`config.mk`:
```
export PLATFORM = ihp-sg13g2
export DESIGN_NAME = tt_scan_ctrl
export DESIGN_NICKNAME = d
export VERILOG_FILES = /design/src/rtl/tt_scan_pkg.sv /design/src/rtl/tt_settle_timer.sv /design/src/rtl/tt_scan_ctrl.sv
export SDC_FILE = /design/constraint.sdc
export NUM_CORES = 1
export LEC_CHECK = 0
export ABC_AREA = 1
export BUFFER_PORTS_ARGS = -buffer_cell sg13g2_buf_2
export CAP_MARGIN = 20
export CORE_MARGIN = 22
export CORE_UTILIZATION = 40
export CTS_BUF_LIST = sg13g2_buf_8
export CTS_CLUSTER_DIAMETER = 120
export DETAILED_ROUTE_END_ITERATION = 8
export REMOVE_ABC_BUFFERS = 1
export SLEW_MARGIN = 30
export SYNTH_ARGS = -nofsm -noshare
export SYNTH_HDL_FRONTEND = slang
export SYNTH_SLANG_ARGS = --single-unit
```
`constraint.sdc`:
```
create_clock -name clk -period 1.83 [get_ports clk]
set_clock_uncertainty 0.15 [all_clocks]
set_input_delay 0.183 -clock clk [delete_from_list [all_inputs] [get_ports clk]]
set_output_delay 0.183 -clock clk [all_outputs]
set_load 0.02 [all_outputs]
```
`src/rtl/tt_scan_pkg.sv`:
```
// tt_scan_pkg: shared types and defaults for the
// truth-table scan controller.
package tt_scan_pkg;

  localparam int N_IN_DEF   = 2;
  localparam int SETTLE_DEF = 1;

  typedef enum logic [1:0] {
    S_IDLE   = 2'd0,
    S_SETTLE = 2'd1,
    S_SAMPLE = 2'd2,
    S_DONE   = 2'd3
  } state_e;

endpackage

```
`src/rtl/tt_settle_timer.sv`:
```
// tt_settle_timer: counts hold cycles for one stimulus
// vector and flags the final settle cycle.
module tt_settle_timer #(
  parameter int SETTLE = 1
) (
  input  logic clk,
  input  logic rst_n,
  input  logic load,
  input  logic enable,
  output logic tc
);

  localparam int CW = 4;

  logic [CW-1:0] cnt_q;
  logic [CW-1:0] cnt_d;

  // load clears, enable advances one per cycle
  always_comb begin
    cnt_d = cnt_q;
    if (load) begin
      cnt_d = '0;
    end else if (enable) begin
      cnt_d = cnt_q + 1'b1;
    end
  end

  // counter register
  always_ff @(posedge clk or negedge rst_n) begin
    if (!rst_n) begin
      cnt_q <= '0;
    end else begin
      cnt_q <= cnt_d;
    end
  end

  assign tc = (cnt_q == CW'(SETTLE - 1));

endmodule

```
`src/rtl/tt_scan_ctrl.sv`:
```
// tt_scan_ctrl: walks every input vector through two
// implementations and records where their outputs differ.
module tt_scan_ctrl
  import tt_scan_pkg::*;
#(
  parameter int N_IN   = N_IN_DEF,
  parameter int SETTLE = SETTLE_DEF
) (
  input  logic                   clk,
  input  logic                   rst_n,
  input  logic                   start,
  input  logic                   abort,
  input  logic                   a_in,
  input  logic                   b_in,
  output logic [N_IN-1:0]        x,
  output logic                   busy,
  output logic                   done,
  output logic                   pass,
  output logic [N_IN:0]          mismatch_cnt,
  output logic [(1<<N_IN)-1:0]   mismatch_map,
  output logic [N_IN-1:0]        first_fail,
  output logic                   first_fail_vld
);

  localparam int V = 1 << N_IN;

  state_e state_q;
  state_e state_d;

  logic [N_IN-1:0] x_q;
  logic [N_IN-1:0] x_d;
  logic [N_IN:0]   cnt_q;
  logic [N_IN:0]   cnt_d;
  logic [V-1:0]    map_q;
  logic [V-1:0]    map_d;
  logic [N_IN-1:0] ff_q;
  logic [N_IN-1:0] ff_d;
  logic            ffv_q;
  logic            ffv_d;

  logic idle_like;
  logic in_settle;
  logic in_sample;
  logic launch;
  logic last_vec;
  logic mism;
  logic tmr_load;
  logic tmr_tc;

  assign idle_like = (state_q == S_IDLE) ||
                     (state_q == S_DONE);
  assign in_settle = (state_q == S_SETTLE);
  assign in_sample = (state_q == S_SAMPLE);
  assign launch    = idle_like && start;
  assign last_vec  = (x_q == {N_IN{1'b1}});
  assign mism      = a_in ^ b_in;
  assign tmr_load  = launch ||
                     (in_sample && !abort && !last_vec);

  tt_settle_timer #(
    .SETTLE (SETTLE)
  ) u_timer (
    .clk    (clk),
    .rst_n  (rst_n),
    .load   (tmr_load),
    .enable (in_settle),
    .tc     (tmr_tc)
  );

  // state register
  always_ff @(posedge clk or negedge rst_n) begin
    if (!rst_n) begin
      state_q <= S_IDLE;
    end else begin
      state_q <= state_d;
    end
  end

  // next state; abort beats sample completion
  always_comb begin
    state_d = state_q;
    unique case (state_q)
      S_IDLE, S_DONE: begin
        if (start) state_d = S_SETTLE;
      end
      S_SETTLE: begin
        if (abort)       state_d = S_IDLE;
        else if (tmr_tc) state_d = S_SAMPLE;
      end
      S_SAMPLE: begin
        if (abort)         state_d = S_IDLE;
        else if (last_vec) state_d = S_DONE;
        else               state_d = S_SETTLE;
      end
      default: state_d = S_IDLE;
    endcase
  end

  // status outputs decoded from registered state
  always_comb begin
    busy = in_settle || in_sample;
    done = (state_q == S_DONE);
    pass = done && (cnt_q == '0);
  end

  // vector and result bookkeeping
  always_comb begin
    x_d   = x_q;
    cnt_d = cnt_q;
    map_d = map_q;
    ff_d  = ff_q;
    ffv_d = ffv_q;
    if (launch) begin
      x_d   = '0;
      cnt_d = '0;
      map_d = '0;
      ff_d  = '0;
      ffv_d = 1'b0;
    end else if (in_sample) begin
      if (mism) begin
        map_d[x_q] = 1'b1;
        cnt_d      = cnt_q + 1'b1;
        if (!ffv_q) begin
          ff_d  = x_q;
          ffv_d = 1'b1;
        end
      end
      if (!abort && !last_vec) begin
        x_d = x_q + 1'b1;
      end
    end
  end

  // result registers
  always_ff @(posedge clk or negedge rst_n) begin
    if (!rst_n) begin
      x_q   <= '0;
      cnt_q <= '0;
      map_q <= '0;
      ff_q  <= '0;
      ffv_q <= 1'b0;
    end else begin
      x_q   <= x_d;
      cnt_q <= cnt_d;
      map_q <= map_d;
      ff_q  <= ff_d;
      ffv_q <= ffv_d;
    end
  end

  assign x              = x_q;
  assign mismatch_cnt   = cnt_q;
  assign mismatch_map   = map_q;
  assign first_fail     = ff_q;
  assign first_fail_vld = ffv_q;

endmodule

```
==> out/qor.yml, run 1 <==
status:
  status: "completed"
global_routing:
  globalRouteOverflowTotal: 0
  grt_usage: 0.0377
  grt_pass1_wl_um: 4800
  grt_max_degree: 9
  antenna_found_initial: 0
  grt_pass1_vias: 782
worst_setup_path:
  crit_chain: "inv_4, nor2_2, nor2_2, nand2_2, buf_1, inv_1, o21ai_1"
  r2r_end: "x[1]$_DFFE_PN0P_"
  cp-start-kind: "flip-flop"
  path_max_fanout: 8
  cpPeakStageDelay_ps: 220
  critPathRequiredTime_ps: 1690
  r2r_slack_ps: 600
  worstRegToRegCells: 7
  slowest_stage: "dfrbpq_1"
  critPathBufInv: 3
  crit_arrival_ps: 1080
  r2r_start: "state_q[0]$_DFFE_PN0P_"
  critPathCaptureType: "flip-flop"
  path_class: "flip-flop to flip-flop"
  cpMostUsedCell: "nor2_2"
  critPathTopFamily: "buffers and inverters"
final_layout:
  final_common_cell: "buf_2"
  nNetsFinal: 144
  final_util: 0.508
  antenna_cells: 0
  stdcell_count: 138
  syn_to_final_growth_pct: 18.5
  drive_gt1_frac: 0.239
  final_cell_mix: "buf_2 (20), dfrbpq_1 (18), inv_1 (16), nand2_1 (16), nor2_1 (12)"
  fin_area_um2: 1980
cts:
  ctsResizeCount: 0
  cts_sinks: 18
  clk_pin_slew_worst_paths_ps: 20
  insertion_delay_ps: 140
  numCtsBuffers: 5
  postCtsSetupRepairBufs: 0
  cts_max_level: 2
  clockBufferDepth: 2
  cts_hold_buffers: 0
  clockRootBuffer: "buf_8"
  cts_tree: "built"
floorplanning:
  dieHeight_um: 109
  die_x_um: 109
  fp.dieArea_um2: 11800
  core-area_um2: 3890
  pin_count: 21
  start_util: 0.429
  rows: 16
  taps: 0
logic_synthesis:
  ys_seq_area_frac: 0.529
  syn_avg_cell_area_um2: 15.3
  netlist_top_cells_area: "dfrbpq_1 (53%), nand2_1 (7.0%), nor2_1 (5.2%)"
  synth_area_leader_cell: "dfrbpq_1"
  yosysUniqueCellTypes: 18
  synth-seq-cells: 18
  yosys.area.top_type_share: 0.529
  ys_warn_count: 1
  synth_cells: 109
  synth_area_um2: 1670
detailed_routing:
  drc: 0
  vias_per_cell: 5.35
  ant_nets: 0
  vias: 738
  routed_wl_um: 2980
  drt-metal2-wl_um: 1680
  dr_wl_metal3_um: 1280
  drt_iter0_markers: 35
  wl_metal4_um: 15
  wl_per_cell_um: 21.6
  first_pass_iters: 4
sta:
  rsz0062_at_grt: "false"
  finalMaxSlewViolations: 0
  fmax_ghz: 0.815
  min_period_over_period: 0.671
  final_hold_viol_count: 0
  max_slew_margin: 0.898
  finalSetupTns_ps: 0
  min_period_ps: 1230
  worstMarginPinSlew_ps: 255
  drv_fanout: 0
  setup_viol: 0
power_and_ir_drop:
  peakVddDrop_uv: 3350
  power.density_nw_per_um2: 766
  internal-power_mw: 1.07
  total_leakage_power_nw: 129
  switchingPower_mw: 0.446
  clockPowerShare: 0.201
  seqPwrFrac: 0.510
  sw_frac_of_total: 0.295
  comb_power_share: 0.289
placement:
  gp_congestion: 0.512
  port_buffers: 20
  dp_hpwl_um: 2380
  dp.cells: 131
  dpl_cell_area_um2: 1850
min_path:
  hp-class: "input pin to async pin"
run:
  max_cap_violations: 0
-- metrics by stage --
stage	setup slack, ps	hold WS (ps)	power [mW]
final	603	135	1.51
after global routing	495	139	1.61
after CTS	596	141	1.53
after detailed placement	628	134	1.22
after global placement	680	126	1.21
after floorplan	877	130	1.06
-- metal layers --
metal / global-route usage / vias to the layer above / share of wire
Metal5: 0 / - / 0
Metal4: 0 / 0 / 0.0050
Metal3: 0.0570 / 3 / 0.43
Metal2: 0.0992 / 314 / 0.56
Metal1: - / 421 / -
-- synth_stat cells --
master / number
a21oi_1: 8
buf_8: 1
dfrbpq_1: 18
inv_1: 14
inv_4: 1
nand2_1: 16
nand2_2: 3
nand2b_1: 4
nand3_1: 9
nand3b_1: 1
nand4_1: 1
nor2_1: 12
nor2_2: 4
nor2b_1: 1
nor3_1: 3
o21ai_1: 8
xnor2_1: 3
xor2_1: 2
-- flip-flops by register name, summed over array words and instances, names as in the netlist --
| signal | cells |
|---|---|
| first_fail | 2 |
| first_fail_vld | 1 |
| mismatch_cnt | 3 |
| mismatch_map | 4 |
| state_q | 2 |
| u_timer.cnt_q | 4 |
| x | 2 |
-- final cells by class --
type	count	area [um^2]
Clock buffer	5	118
Clock inverter	2	10.9
Inverter	15	87.1
Timing Repair Buffer	23	203
Multi-Input combinational cell	75	675
Sequential cell	18	882
Fill cell	233	1910
-- worst max path at each step --
stage | end | from | slack, ps | cells past startpoint
6_report | x[1]$_DFFE_PN0P_ | state_q[0]$_DFFE_PN0P_ | 600 | 7
5_1_grt | x[1]$_DFFE_PN0P_ | state_q[1]$_DFFE_PN0P_ | 490 | 7
4_1_cts | x[1]$_DFFE_PN0P_ | state_q[1]$_DFFE_PN0P_ | 600 | 7
3_5_place_dp | x[1]$_DFFE_PN0P_ | state_q[1]$_DFFE_PN0P_ | 630 | 7
3_3_place_gp | x[1]$_DFFE_PN0P_ | state_q[1]$_DFFE_PN0P_ | 680 | 7
2_1_floorplan | u_timer.cnt_q[2]$_DFFE_PN0P_ | state_q[1]$_DFFE_PN0P_ | 880 | 5
-- power groups by stage --
stage	Combinational (mW)	Sequential (mW)	Clock [mW]
floorplan	0.264	0.798	0
global placement	0.442	0.772	0
detailed placement	0.444	0.778	0
CTS	0.449	0.772	0.308
global route	0.495	0.785	0.326
finish	0.437	0.772	0.304
-- kinds of logic after synthesis --
kind of cell | count (synthesis) | synth area share
AND/OR/NAND/NOR | 54 | 0.274
AO/OA/AOI/OAI | 16 | 0.0871
buffers and inverters | 16 | 0.0664
flip-flops | 18 | 0.529
XOR/XNOR | 5 | 0.0435
No activity file was read; power rests on OpenSTA's default activity.
==> inputs of run 2 (changes only) <==
- clock period: 1.83 -> 1.09 ns (I/O delays scaled with it)
==> run 2 against run 1 <==
Net effect:
- core utilization grew 1.9 points
- routed wire length grew 2.0%
- non-clock buffer count grew 7
- global-route usage is essentially flat
- register-to-register slack lost 530 ps
- critical path depth shrank 1
- final area grew 3.8%
- power grew 74%
- sequential share of layout area shrank 1.4 points
- first-iteration DRC count shrank 17%
- critical path type unchanged
- largest cell class unchanged
==> out/qor.yml, run 2 (same netlist as run 1, synthesis figures left out) <==
floorplanning:
  rows: 16  # unchanged
  taps: 0  # unchanged
  start_util: 0.429  # unchanged
  dieHeight_um: 109  # unchanged
  core-area_um2: 3890  # unchanged
  fp.dieArea_um2: 11800  # unchanged
  die_x_um: 109  # unchanged
  pin_count: 21  # unchanged
final_layout:
  final_util: 0.527  # +0.0191
  nNetsFinal: 151  # +4.9%
  stdcell_count: 145  # +5.1%
  antenna_cells: 0  # unchanged
  syn_to_final_growth_pct: 23.0
  drive_gt1_frac: 0.262  # +0.0229
  final_cell_mix: "buf_2 (22), inv_1 (16), nand2_1 (16), dfrbpq_1 (16), nor2_1 (12)"
  final_common_cell: "buf_2"
global_routing:
  grt_usage: 0.0381  # +0.000430
  grt_pass1_vias: 816  # +4.3%
  antenna_found_initial: 0  # unchanged
  grt_max_degree: 9  # unchanged
  grt_pass1_wl_um: 4920  # +2.7%
  globalRouteOverflowTotal: 0  # unchanged
placement:
  dp_hpwl_um: 2470  # +3.7%
  gp_congestion: 0.509  # -0.51%
  dp.cells: 134  # +2.3%
  port_buffers: 20  # unchanged
  pre_cts_ws_ps: 20.6  # -608 ps
sta:
  min_period_ps: 1010  # -213 ps
  max_slew_margin: 0.905  # +0.00684
  drv_fanout: 0  # unchanged
  fmax_ghz: 0.986  # +21%
  whs_ps: 7.08  # -128 ps
  worstMarginPinSlew_ps: 238  # -17.1 ps
  fin_ws_ps: 76.3  # -527 ps
  setup_viol: 0  # unchanged
  final_hold_viol_count: 0  # unchanged
  finalMaxSlewViolations: 0  # unchanged
  min_period_over_period: 0.930  # +0.259
detailed_routing:
  ant_nets: 0  # unchanged
  routed_wl_um: 3040  # +2.0%
  drt_iter0_markers: 29  # -17%
  wl_per_cell_um: 20.9  # -2.9%
  vias: 785  # +6.4%
  wl_metal4_um: 37  # +150%
  drt-metal2-wl_um: 1670  # -0.65%
  first_pass_iters: 4  # unchanged
  vias_per_cell: 5.41  # +1.2%
  drc: 0  # unchanged
  dr_wl_metal3_um: 1330  # +3.7%
run:
  max_cap_violations: 0  # unchanged
min_path:
  hp-class: "input pin to async pin"
cts:
  clk_pin_slew_worst_paths_ps: 30  # about the same
  cts_max_level: 2  # unchanged
  clockRootBuffer: "buf_8"
  insertion_delay_ps: 140  # about the same
  cts_sinks: 18  # unchanged
  cts_tree: "built"
  clockBufferDepth: 2  # unchanged
  numCtsBuffers: 5  # unchanged
power_and_ir_drop:
  power.density_nw_per_um2: 1280  # +68%
  fin_total_pwr_mw: 2.63  # +74%
  peakVddDrop_uv: 4830  # +44%
  total_leakage_power_nw: 125  # -3.1%
status:
  status: "completed"
worst_setup_path:
  critPathCaptureType: "flip-flop"
  path_max_fanout: 8  # unchanged
  path_class: "flip-flop to flip-flop"
  cp-start-kind: "flip-flop"
  critPathRequiredTime_ps: 960  # -730 ps
  crit_arrival_ps: 880  # -200 ps
run 2: area by class of cell:
type	count	area [um^2]
sequential	18	885
inverter	15	87.1
timing repair buffer	30	274
fill	233	1840
multi-input combinational	75	675
clock inverter	2	10.9
clock buffer	5	118
run 2: worst paths after layout:
kind	cells past startpoint	start	slack, ps	end
hold reg to reg	2	mismatch_map[0]$_DFFE_PN0P_	130	mismatch_map[0]$_DFFE_PN0P_
setup reg to reg	6	state_q[1]$_DFFE_PN0P_	80	first_fail_vld$_DFFE_PN0P_
hold / removal	1	rst_n	7	x[1]$_DFFE_PN0P_
max in group asynchronous	2	rst_n	490	first_fail[0]$_DFFE_PN0P_
setup / recovery	6	state_q[1]$_DFFE_PN0P_	80	first_fail_vld$_DFFE_PN0P_
min in group clk	4	abort	50	x[1]$_DFFE_PN0P_
run 2: stage by stage:
stage          instance area [um^2]  TNS, ps
6_report                       2050        0
5_1_grt                        2050    -11.4
4_1_cts                        2000        0
3_5_place_dp                   1870        0
3_3_place_gp                   1870        0
2_1_floorplan                  1640        0
run 2: what timing repair did:
item                       in CTS  in global routing
setup endpoints to repair       0                 15
setup buffers                   0                  4
resized for setup               0                  4
hold buffers                    0                  0
run 2: power by group:
| group | total [mW] | internal (mW) | switching [mW] |
|---|---|---|---|
| Sequential | 1.29 | 1.18 | 0.115 |
| Clock | 0.523 | 0.343 | 0.180 |
| Combinational | 0.816 | 0.335 | 0.481 |
run 2: critical path, cell delays in order, from the launching register on:
cell and delay (ps):
dfrbpq_2 210, inv_1 50, nor2_2 40, nor2_2 90
nand2_2 140, inv_1 140, o21ai_1 80
run 2: per-layer routing:
layer | GRT usage | part of all wire
Metal5 | 0 | 0
Metal4 | 0 | 0.012
Metal3 | 0.0600 | 0.44
Metal2 | 0.0972 | 0.55
==> inputs of run 3 (changes only) <==
- BUFFER_PORTS_ARGS: -buffer_cell sg13g2_buf_2 -> not set
- CAP_MARGIN: 20 -> 10
- DONT_BUFFER_PORTS: not set -> 1
==> run 3 against run 2 <==
Net effect:
- the run now ends with hold timing unresolved
- worst setup slack improved by 7.9 ps
- cell count fell by 11%
- routed wire length fell by 0.36%
- critical path type unchanged
- hold slack got worse by 90 ps
- die area did not move
- power fell by 2.3%
- critical endpoint unchanged
- highest routed layer is now Metal5
- sequential share of layout area rose by 3.1 points
- via count fell by 3.8%
- combinational power fell by 11%
- register-to-register slack barely moved
==> out/qor.yml, run 3 (same netlist as run 1, synthesis figures left out) <==
final_layout:
  fillerInstances: 237  # +1.7%
  nNetsFinal: 135  # -11%
  final_util: 0.492  # -0.0354
  drive_gt1_frac: 0.155  # -0.107
  antenna_cells: 0  # unchanged
  final_cell_mix: "inv_1 (16), nand2_1 (16), dfrbpq_1 (16)"
  syn_to_final_growth_pct: 14.7
  stdcell_count: 129  # -11%
  fin_area_um2: 1910  # -6.7%
global_routing:
  grt_usage: 0.0384  # +0.000258
  grt_pass1_vias: 710  # -13%
  globalRouteOverflowTotal: 0  # unchanged
  grt_util_metal2: 0.0972  # unchanged
  grt_pass1_wl_um: 4740  # -3.8%
  antenna_found_initial: 0  # unchanged
  top_usage_layer: "Metal2"
  grt_max_degree: 19  # +10
  grtUsagemetal4: 0  # unchanged
  grt_util_metal3: 0.0609  # +0.000895
placement:
  dpl_cell_area_um2: 1700  # -8.9%
  gp_congestion: 0.517  # +1.4%
  dp_hpwl_um: 2210  # -10%
  port_buffers: 0  # -100%
  dp.cells: 116  # -13%
sta:
  final_hold_viol_count: 18  # +18
  finalSetupTns_ps: 0  # unchanged
  finalMaxSlewViolations: 0  # unchanged
  setup_viol: 0  # unchanged
  min_period_ps: 1010  # -7.95 ps
  whs_ps: -83.3  # -90.4 ps
  max_slew_margin: 0.933  # +0.0281
  min_period_over_period: 0.923  # -0.00729
  worstMarginPinSlew_ps: 167  # -70.5 ps
  drv_fanout: 0  # unchanged
  fmax_ghz: 0.994  # +0.79%
floorplanning:
  start_util: 0.429  # unchanged
  fp.dieArea_um2: 11800  # unchanged
  rows: 16  # unchanged
  core-area_um2: 3890  # unchanged
  pin_count: 21  # unchanged
  dieHeight_um: 109  # unchanged
  taps: 0  # unchanged
  die_x_um: 109  # unchanged
cts:
  insertion_delay_ps: 140  # about the same
  clockRootBuffer: "buf_8"
  clockBufferDepth: 2  # unchanged
  cts_tree: "built"
  cts_hold_buffers: 1  # +1
  numCtsBuffers: 5  # unchanged
  cts_sinks: 18  # unchanged
  clk_pin_slew_worst_paths_ps: 30  # about the same
  cts_max_level: 2  # unchanged
worst_setup_path:
  critPathTopFamily: "simple AND/OR/NAND/NOR gates"
  critPathCaptureType: "flip-flop"
  path_max_fanout: 7  # -1
  crit_chain: "inv_1, nor2_2, nor2_2, nand2_2, inv_1, o21ai_1"
  slowest_stage: "dfrbpq_2"
  cp-start-kind: "flip-flop"
  crit_arrival_ps: 870  # about the same
  path_class: "flip-flop to flip-flop"
  critPathRequiredTime_ps: 960  # about the same
  critPathBufInv: 2  # unchanged
  cpPeakStageDelay_ps: 200  # about the same
status:
  status: "complete, but fails checks"
  violations: "hold timing"
min_path:
  hp-class: "input pin to async pin"
run:
  max_cap_violations: 0  # unchanged
detailed_routing:
  wl_per_cell_um: 23.4  # +12%
  ant_nets: 0  # unchanged
  routed_wl_um: 3030  # -0.36%
  vias_per_cell: 5.85  # +8.1%
  drc: 0  # unchanged
  drt_iter0_markers: 71  # +140%
  drt-metal2-wl_um: 1630  # -2.1%
  wl_metal4_um: 61  # +65%
  first_pass_iters: 4  # unchanged
  dr_wl_metal3_um: 1320  # -0.38%
  vias: 755  # -3.8%
power_and_ir_drop:
  switchingPower_mw: 0.765  # -1.5%
  total_leakage_power_nw: 132  # +5.5%
  sw_frac_of_total: 0.297  # +0.00249
  fin_total_pwr_mw: 2.57  # -2.3%
  seqPwrFrac: 0.515  # +0.024
  power.density_nw_per_um2: 1340  # +4.7%
  peakVddDrop_uv: 5270  # +9.2%
  clockPowerShare: 0.203  # +0.004
  comb_power_share: 0.282  # -0.028
  internal-power_mw: 1.81  # -2.7%
==> run 3: changes by cell type in the layout (fill, tap and decap cells not counted), sizes merged <==
cell / delta
dlygate4sd3: +1
buf: -17
==> run 3: routing by layer <==
metal	share of wire	vias to the layer above
Metal5	0.0013	-
Metal4	0.020	2
Metal3	0.44	9
Metal2	0.54	340
Metal1	-	404
==> run 3: power by group through the flow <==
stage / Clock (mW) / Combinational (mW) / Sequential (mW)
final: 0.523 / 0.725 / 1.32
after global routing: 0.575 / 0.812 / 1.35
after CTS: 0.537 / 0.658 / 1.33
after detailed placement: 0 / 0.645 / 1.33
after global placement: 0 / 0.639 / 1.33
after floorplan: 0 / 0.444 / 1.34
==> run 3: final timing paths <==
kind / start / to / slack [ps] / cells after the start
worst max-delay path: state_q[1]$_DFFE_PN0P_ / first_fail_vld$_DFFE_PN0P_ / 80 / 6
worst min-delay path: rst_n / mismatch_map[3]$_DFFE_PN0P_ / -80 / 0
worst max register to register: state_q[1]$_DFFE_PN0P_ / first_fail_vld$_DFFE_PN0P_ / 80 / 6
worst min register to register: u_timer.cnt_q[3]$_DFFE_PN0P_ / u_timer.cnt_q[3]$_DFFE_PN0P_ / 170 / 2
max in group asynchronous: rst_n / mismatch_cnt[2]$_DFFE_PN0P_ / 850 / 0
min in group clk: start / x[0]$_DFFE_PN0P_ / 60 / 3
==> run 3: repair_timing <==
item / CTS / global route
setup buffers: 0 / 5
gates cloned: 0 / 0
pin swaps: 0 / 4
setup endpoints to repair: 1 / 7
gates resized for setup: 1 / 5
hold endpoints to repair: 19 / 18
==> run 3: worst reg2reg max path, stage by stage, from the launching register on <==
cell and delay [ps]:
dfrbpq_2 200, inv_1 50, nor2_2 50, nor2_2 80, nand2_2 130, inv_1 140, o21ai_1 80
==> run 3: cell type report <==
cell class | instances | area, um^2 | share of cell area
Clock buffer | 5 | 118 | 0.0617
Inverter | 15 | 87.1 | 0.0455
Timing Repair Buffer | 14 | 132 | 0.0693
Multi-Input combinational cell | 75 | 679 | 0.355
Clock inverter | 2 | 10.9 | 0.00569
Sequential cell | 18 | 885 | 0.463
==> run 3: stage by stage <==
| step | setup slack [ps] | hold WS [ps] |
|---|---|---|
| CTS | 43.6 | -81.6 |
| floorplan | 137 | 56.0 |
| finish | 84.2 | -83.3 |
| global route | -4.20 | -91.4 |
| global placement | 80.2 | 68.1 |
| detailed placement | 34.9 | 66.4 |
